**src/rtl/regfile_load_unit.sv**
```systemverilog
// ---------------------------------------------------------------------------
// regfile_load_unit
// Write-side master for the 8x16 register file that executes LOAD
// (Op1 <- RAM[Op2]). It takes one command over valid/ready, issues a single
// RAM read, waits the fixed RAM latency and then writes the returned word
// into the register file for one cycle. Only one load is in flight at a time.
//
// Ports
//   clk, rst                  clock, synchronous active-high reset
//   cmd_valid/cmd_ready       load command handshake
//   cmd_dest, cmd_addr        destination register, RAM address
//   mem_re, mem_addr          RAM read strobe and address (registered)
//   mem_rdata                 RAM read data, valid MEM_LAT cycles after mem_re
//   write_enable/addr/data    register file write port (registered)
//   busy_mask                 one-hot pending-destination mask
//
// Configuration macro
//   LOAD_SCOREBOARD_EN  when defined, busy_mask flags the destination of the
//                       in-flight load; otherwise busy_mask is tied to 0.
// ---------------------------------------------------------------------------
module regfile_load_unit #(
   parameter int unsigned DATA_W     = 16,
   parameter int unsigned REG_ADDR_W = 3,
   parameter int unsigned ADDR_W     = 8,
   parameter int unsigned MEM_LAT    = 1
) (
   input  logic                  clk,
   input  logic                  rst,
   input  logic                  cmd_valid,
   output logic                  cmd_ready,
   input  logic [REG_ADDR_W-1:0] cmd_dest,
   input  logic [ADDR_W-1:0]     cmd_addr,
   output logic                  mem_re,
   output logic [ADDR_W-1:0]     mem_addr,
   input  logic [DATA_W-1:0]     mem_rdata,
   output logic                  write_enable,
   output logic [REG_ADDR_W-1:0] write_addr,
   output logic [DATA_W-1:0]     write_data,
   output logic [7:0]            busy_mask
);

   // Wait counter holds MEM_LAT-1, MEM_LAT is at most 15.
   localparam int unsigned CNT_W = 4;

   typedef enum logic [1:0] {
      ST_IDLE  = 2'd0,
      ST_READ  = 2'd1,
      ST_WAIT  = 2'd2,
      ST_WRITE = 2'd3
   } state_e;

   state_e                 state_q, state_d;
   logic                   cmd_ready_q, cmd_ready_d;
   logic                   mem_re_q, mem_re_d;
   logic [ADDR_W-1:0]      mem_addr_q, mem_addr_d;
   logic                   write_enable_q, write_enable_d;
   logic [REG_ADDR_W-1:0]  write_addr_q, write_addr_d;
   logic [DATA_W-1:0]      write_data_q, write_data_d;
   logic [REG_ADDR_W-1:0]  dest_q, dest_d;
   logic [CNT_W-1:0]       cnt_q, cnt_d;

   // State and output registers.
   always_ff @(posedge clk) begin
      if (rst) begin
         state_q        <= ST_IDLE;
         cmd_ready_q    <= 1'b1;
         mem_re_q       <= 1'b0;
         mem_addr_q     <= '0;
         write_enable_q <= 1'b0;
         write_addr_q   <= '0;
         write_data_q   <= '0;
         dest_q         <= '0;
         cnt_q          <= '0;
      end else begin
         state_q        <= state_d;
         cmd_ready_q    <= cmd_ready_d;
         mem_re_q       <= mem_re_d;
         mem_addr_q     <= mem_addr_d;
         write_enable_q <= write_enable_d;
         write_addr_q   <= write_addr_d;
         write_data_q   <= write_data_d;
         dest_q         <= dest_d;
         cnt_q          <= cnt_d;
      end
   end

   // Next state; outputs are computed one cycle ahead so every port is a flop.
   // mem_addr_q doubles as the latched RAM address, write_data_q as the
   // captured read data.
   always_comb begin
      state_d        = state_q;
      cmd_ready_d    = cmd_ready_q;
      mem_re_d       = 1'b0;
      mem_addr_d     = mem_addr_q;
      write_enable_d = 1'b0;
      write_addr_d   = write_addr_q;
      write_data_d   = write_data_q;
      dest_d         = dest_q;
      cnt_d          = cnt_q;

      case (state_q)
         ST_IDLE: begin
            if (cmd_valid) begin
               dest_d      = cmd_dest;
               mem_addr_d  = cmd_addr;
               mem_re_d    = 1'b1;
               cmd_ready_d = 1'b0;
               state_d     = ST_READ;
            end
         end
         ST_READ: begin
            cnt_d   = CNT_W'(MEM_LAT - 1);
            state_d = ST_WAIT;
         end
         ST_WAIT: begin
            if (cnt_q == '0) begin
               write_enable_d = 1'b1;
               write_addr_d   = dest_q;
               write_data_d   = mem_rdata;
               state_d        = ST_WRITE;
            end else begin
               cnt_d = cnt_q - CNT_W'(1);
            end
         end
         ST_WRITE: begin
            cmd_ready_d = 1'b1;
            state_d     = ST_IDLE;
         end
         default: begin
            cmd_ready_d = 1'b1;
            state_d     = ST_IDLE;
         end
      endcase
   end

   assign cmd_ready    = cmd_ready_q;
   assign mem_re       = mem_re_q;
   assign mem_addr     = mem_addr_q;
   assign write_enable = write_enable_q;
   assign write_addr   = write_addr_q;
   assign write_data   = write_data_q;

`ifdef LOAD_SCOREBOARD_EN
   logic [7:0] busy_q, busy_d;

   // Destination is pending from the cycle after accept through the WRITE cycle.
   always_comb begin
      busy_d = busy_q;
      if (state_q == ST_IDLE && cmd_valid) begin
         busy_d = 8'(1) << cmd_dest;
      end else if (state_q == ST_WRITE) begin
         busy_d = '0;
      end
   end

   always_ff @(posedge clk) begin
      if (rst) begin
         busy_q <= '0;
      end else begin
         busy_q <= busy_d;
      end
   end

   assign busy_mask = busy_q;
`else
   assign busy_mask = 8'h00;
`endif

endmodule

```
**config.mk**
```make
export PLATFORM = ihp-sg13g2
export DESIGN_NAME = regfile_load_unit
export DESIGN_NICKNAME = d
export VERILOG_FILES = /design/src/rtl/regfile_load_unit.sv
export SDC_FILE = /design/constraint.sdc
export NUM_CORES = 1
export LEC_CHECK = 0
export ABC_AREA = 1
export BUFFER_PORTS_ARGS = -buffer_cell sg13g2_buf_4
export CELL_PAD_IN_SITES_DETAIL_PLACEMENT = 0
export CELL_PAD_IN_SITES_GLOBAL_PLACEMENT = 1
export CORE_UTILIZATION = 39
export DETAILED_ROUTE_END_ITERATION = 7
export PLACE_DENSITY = 0.87
export SYNTH_ARGS = -nofsm -noshare
export SYNTH_HDL_FRONTEND = slang
export SYNTH_SLANG_ARGS = --single-unit
```
**constraint.sdc**
```tcl
create_clock -name clk -period 1.1 [get_ports clk]
set_input_delay 0.055 -clock clk [delete_from_list [all_inputs] [get_ports clk]]
set_output_delay 0.055 -clock clk [all_outputs]
set_load 0.02 [all_outputs]
```
==> flow_metrics.tcl, run 1 <==
set metrics [dict create \
    status "finished clean" \
    wl_metal2_um 3100 \
    cts_num_sinks 39 \
    maxCapViolCount 0 \
    rsz0062_at_grt "true" \
    maxSlewHeadroom 0.911 \
    die_w_um 126 \
    cts_tree "done" \
    cp_max_fo 8 \
    vias 1441 \
    multi_input_area_um2 994 \
    avgRoutedWirePerCell_um 20.2 \
    grt_pass1_vias 1574 \
    dr_wl_metal4_um 62 \
    htreeDepth 3 \
    nFillCells 447 \
    power_density_mw_per_mm2 699 \
    worstSetupStartpointType "flip-flop" \
    seq_area_frac_synth 0.589 \
    fmax_mhz 1010 \
    pwr-share-seq 0.661 \
    drive_gt1_frac 0.289 \
    power_frac_clock 0.193 \
    synth_cell_types 22 \
    worstPathRequired_ns 1.20 \
    hpwl_um 4990 \
    coreArea_mm2 0.00789 \
    crit_start "state_q[1]$_SDFFE_PP0P_" \
    rows 23 \
    metal3_length_um 3000 \
    cts_root_buffer "buf_4" \
    clock_latency_ns 0.23 \
    antenna_found_initial 0 \
    synth_seq_cells 39 \
    crit_type "reg -> reg" \
    drv_fanout 0 \
    synth_cells 190 \
    gp_congestion 0.507 \
    finalHoldViolations 0 \
    cp-end-kind "flip-flop" \
    regArea_mm2 0.00191 \
    critPathArrivalTime_ns 1.10 \
    die_area_mm2 0.0159 \
    taps 0 \
    avgSynthCellArea_um2 17.1 \
    hp-class "in -> reg" \
    die_h_um 126 \
    nets 336 \
    r2r_start "state_q[1]$_SDFFE_PP0P_" \
    p_comb_frac 0.146 \
    leakage_uw 0.234 \
    final_area_mm2 0.00456 \
    grt_overflow_total 0 \
    via_per_inst 4.72 \
    firstDrtPassIters 4 \
    numCtsBuffers 9 \
    placed_cell_area_mm2 0.00434 \
    drv_slew 0 \
    drtAntennaViolNets 0 \
    drtIter0Drc 117 \
    final.min_clock_period_ns 0.993 \
    cts.path.max_buffers 2 \
    tightest_slew_ns 0.223 \
    wl_um 6170 \
    min_from "mem_rdata[6]" \
    grt_use_total 0.0569 \
    p_int_uw 2590 \
    io_pins 68 \
    switchingPower_uw 596 \
    cts_setup_buffers 0 \
    final_core_util 0.578 \
    layout_common_cells "buf_4 (70), nor2_1 (42), dfrbpq_1 (39), tiehi (39), inv_1 (19)" \
    fin_skew_ns 0.00461 \
    syn2layout_area_growth_pct 40.7 \
    drcViolationCount 0 \
    clkSlewWorstSetupHoldPaths_ns 0.04 \
    setup_viol_count_final 0 \
    grt_pass1_wl_um 9660 \
    diodes 0 \
    layout_commonest_cell "buf_4" \
    grt_max_degree 9 \
    period_share 0.902 \
    max-vdd-ir-drop_mv 4.54 \
    syn_area_mm2 0.00324 \
    numPortBuffers 59 \
    initial_utilization 0.411 \
    ys_warn_count 1 \
    p_sw_frac 0.187 \
]
through the flow:
stage	hold slack, ns	std cells	total power (uW)	TNS [ns]	setup slack (ns)
floorplan	0.173	235	2380	0	0.241
global placement	0.214	290	2580	0	0.123
detailed placement	0.215	290	2590	0	0.0716
CTS	0.00201	302	3210	0	0.0548
global route	0.00226	305	3320	-0.00616	-0.00552
finish	0.00899	305	3190	0	0.107
cells in the mapped netlist (all sizes together):
cell type,n,area [um^2]
dfrbpq,39,1910
tielo,1,7.26
a22oi,1,10.8
xnor2,1,14.5
nand3,5,45.4
tiehi,1,7.26
o21ai,13,118
nand2b,1,9.07
inv,20,111
buf,19,212
nor2,45,337
nor2b,1,9.07
a21oi,15,136
nand2,7,50.8
nor3,21,263
power by group through the flow:
stage | sequential (uW) | combinational (uW) | clock [uW]
6_report | 2110 | 467 | 614
5_1_grt | 2110 | 515 | 695
4_1_cts | 2110 | 462 | 638
3_5_place_dp | 2130 | 456 | 0
3_3_place_gp | 2130 | 452 | 0
2_1_floorplan | 2170 | 212 | 0
final cells by class:
| type | count | share of cell area |
|---|---|---|
| repair buffers | 79 | 0.234 |
| flip-flops and latches | 39 | 0.419 |
| tie cells | 47 | 0.0748 |
| clock inverters | 1 | 0.00119 |
| multi-input cells | 110 | 0.218 |
| inverters | 20 | 0.0247 |
| clock buffers | 9 | 0.0286 |
final timing paths:
kind         depth (start not counted)  slack, ns                          end
max                                  8       0.11  write_data[14]$_SDFFE_PP0P_
min reg2reg                          2       0.29       dest_q[2]$_SDFFE_PP0P_
max reg2reg                          8       0.11  write_data[14]$_SDFFE_PP0P_
min                                  3      0.009   write_data[6]$_SDFFE_PP0P_
state kept, by name (all words and copies together), names as in the netlist:
register and flops:
dest_q 3, write_data 16, cnt_q 4, write_enable 1
mem_re 1, write_addr 3, cmd_ready 1, state_q 2
mem_addr 8
kinds of logic after synthesis:
| family | synth area share |
|---|---|
| buffers and inverters | 0.0996 |
| other | 0.00448 |
| flip-flops | 0.589 |
| AO/OA/AOI/OAI | 0.0817 |
| XOR/XNOR | 0.00448 |
| AND/OR/NAND/NOR | 0.220 |
critical path: stages, from the launching register on:
cell      delay [ns]
dfrbpq_1        0.22
inv_2           0.05
nor2_2          0.08
inv_1           0.07
nor2_2          0.11
inv_2           0.10
buf_2           0.12
nor2_1          0.09
nor3_2          0.04
repair_timing:
item | in CTS | in global routing
setup endpoints to repair | 0 | 14
hold buffers | 2 | 3
endpoints found under the hold margin | 4 | 3
gates resized for setup | 0 | 2
routing by layer:
metal / GRT usage / vias up / part of all wire
Metal1: - / 811 / -
Metal5: 0 / - / 0
Metal3: 0.0939 / 8 / 0.49
Metal4: 0 / 0 / 0.010
Metal2: 0.139 / 622 / 0.50
Note: power is estimated with default switching activity, not from simulation.
==> run 2, diff against run 1 <==
==> constraint.sdc (replaced) <==
create_clock -name clk -period 1.1 [get_ports clk]
set_input_delay 0.11 -clock clk [delete_from_list [all_inputs] [get_ports clk]]
set_output_delay 0.11 -clock clk [all_outputs]
set_load 0.02 [all_outputs]
==> flow_metrics.tcl, run 2 (synthesis results as in run 1) <==
set metrics [dict create \
    avgRoutedWirePerCell_um 20.0 \
    leakage_uw 0.236 \
    layout_commonest_cell "buf_4" \
    cp-end-kind "flip-flop" \
    largest_register_ffs 16 \
    drv_slew 0 \
    cts_tree "done" \
    hpwl_um 5040 \
    rows 23 \
    wl_um 6090 \
    drcViolationCount 0 \
    grt_pass1_vias 1600 \
    maxSlewHeadroom 0.908 \
    io_pins 68 \
    setup_viol_count_final 0 \
    period_share 0.885 \
    final_core_util 0.572 \
    max-vdd-ir-drop_mv 3.46 \
    cp_max_fo 8 \
    cts_num_sinks 39 \
    coreArea_mm2 0.00789 \
    drv_fanout 0 \
    vias 1438 \
    crit_type "reg -> reg" \
    grt_use_total 0.0573 \
    htreeDepth 3 \
    status "finished clean" \
    layout_common_cells "buf_4 (70), nor2_1 (42), dfrbpq_1 (39), tiehi (39), inv_1 (19)" \
    numCtsBuffers 9 \
    grt_overflow_total 0 \
    clock_latency_ns 0.22 \
    worstSetupStartpointType "flip-flop" \
    nets 336 \
    initial_utilization 0.411 \
    hp-class "in -> reg" \
    drive_gt1_frac 0.282 \
    clkSlewWorstSetupHoldPaths_ns 0.04 \
    nFillCells 450 \
    worstPathRequired_ns 1.20 \
    whs_ns 0.0371 \
    final.min_clock_period_ns 0.973 \
    drtIter0Drc 72 \
    power_density_mw_per_mm2 704 \
    critPathArrivalTime_ns 1.07 \
    fmax_mhz 1030 \
    antenna_found_initial 0 \
    die_area_mm2 0.0159 \
    cts_root_buffer "buf_4" \
    grt_pass1_wl_um 9870 \
    maxCapViolCount 0 \
    grt_max_degree 9 \
    die_w_um 126 \
    drtAntennaViolNets 0 \
    rsz0062_at_grt "false" \
    finalHoldViolations 0 \
    diodes 0 \
    postCtsHoldBufs 0 \
    firstDrtPassIters 5 \
    via_per_inst 4.71 \
    setup_tns_ns 0 \
    cts.path.max_buffers 2 \
    numPortBuffers 59 \
    die_h_um 126 \
    tightest_slew_ns 0.231 \
    syn2layout_area_growth_pct 39.2 \
    gp_congestion 0.510 \
    fin_skew_ns 0.00337 \
    taps 0 \
]
[run 2: cell count changes in the layout (fill, tap and decap cells not counted)]
cell / delta
buf_2: -2
buf_1: +7
dlygate4sd3_1: -5
[run 2: what timing repair did]
action	CTS	global route
setup buffers	0	0
gates resized for setup	0	2
endpoints found under the setup margin	0	13
[run 2: final cells by class]
| class | count | area, um^2 | area share |
|---|---|---|---|
| Clock buffer | 9 | 131 | 0.0290 |
| Clock inverter | 1 | 5.44 | 0.00121 |
| Inverter | 20 | 112 | 0.0249 |
| Sequential cell | 39 | 1910 | 0.423 |
| Tie cell | 47 | 341 | 0.0756 |
| Timing Repair Buffer | 79 | 1020 | 0.226 |
| Multi-Input combinational cell | 110 | 994 | 0.220 |
[run 2: metal layers]
| layer | GRT usage | vias to the layer above | wire length [um] |
|---|---|---|---|
| Metal5 | 0 | - | 0 |
| Metal4 | 0 | 0 | 88 |
| Metal3 | 0.0953 | 12 | 2960 |
| Metal2 | 0.139 | 611 | 3040 |
| Metal1 | - | 815 | - |
[run 2: per-stage QoR]
step,cells,area [um^2],power (uW),setup slack (ns)
finish,305,4510,3180,0.127
global route,305,4510,3330,0.00374
CTS,305,4510,3210,0.0652
detailed placement,295,4370,2590,0.0817
global placement,294,4370,2580,0.139
floorplan,235,3570,2380,0.241
[run 2: worst paths after layout]
| kind | cells after the start | slack [ns] | end | start |
|---|---|---|---|---|
| min | 2 | 0.04 | write_data[0]$_SDFFE_PP0P_ | rst |
| min reg2reg | 2 | 0.29 | cnt_q[3]$_SDFFE_PP0P_ | cnt_q[3]$_SDFFE_PP0P_ |
| max | 8 | 0.13 | write_addr[2]$_SDFFE_PP0P_ | state_q[1]$_SDFFE_PP0P_ |
| max reg2reg | 8 | 0.13 | write_addr[2]$_SDFFE_PP0P_ | state_q[1]$_SDFFE_PP0P_ |
[run 2: worst max-delay path, stage by stage, from the launching register on]
cell and delay, ns:
dfrbpq_1 0.22, inv_2 0.05, nor2_2 0.08, inv_1 0.07, nor2_2 0.11, inv_2 0.09
buf_4 0.11, nor2_1 0.08, nor3_2 0.04
[run 2: power breakdown]
part | total, uW | internal (uW) | switching [uW]
clock network | 609 | 302 | 307
logic | 460 | 218 | 242
registers | 2110 | 2060 | 41.4
total | 3180 | 2580 | 591
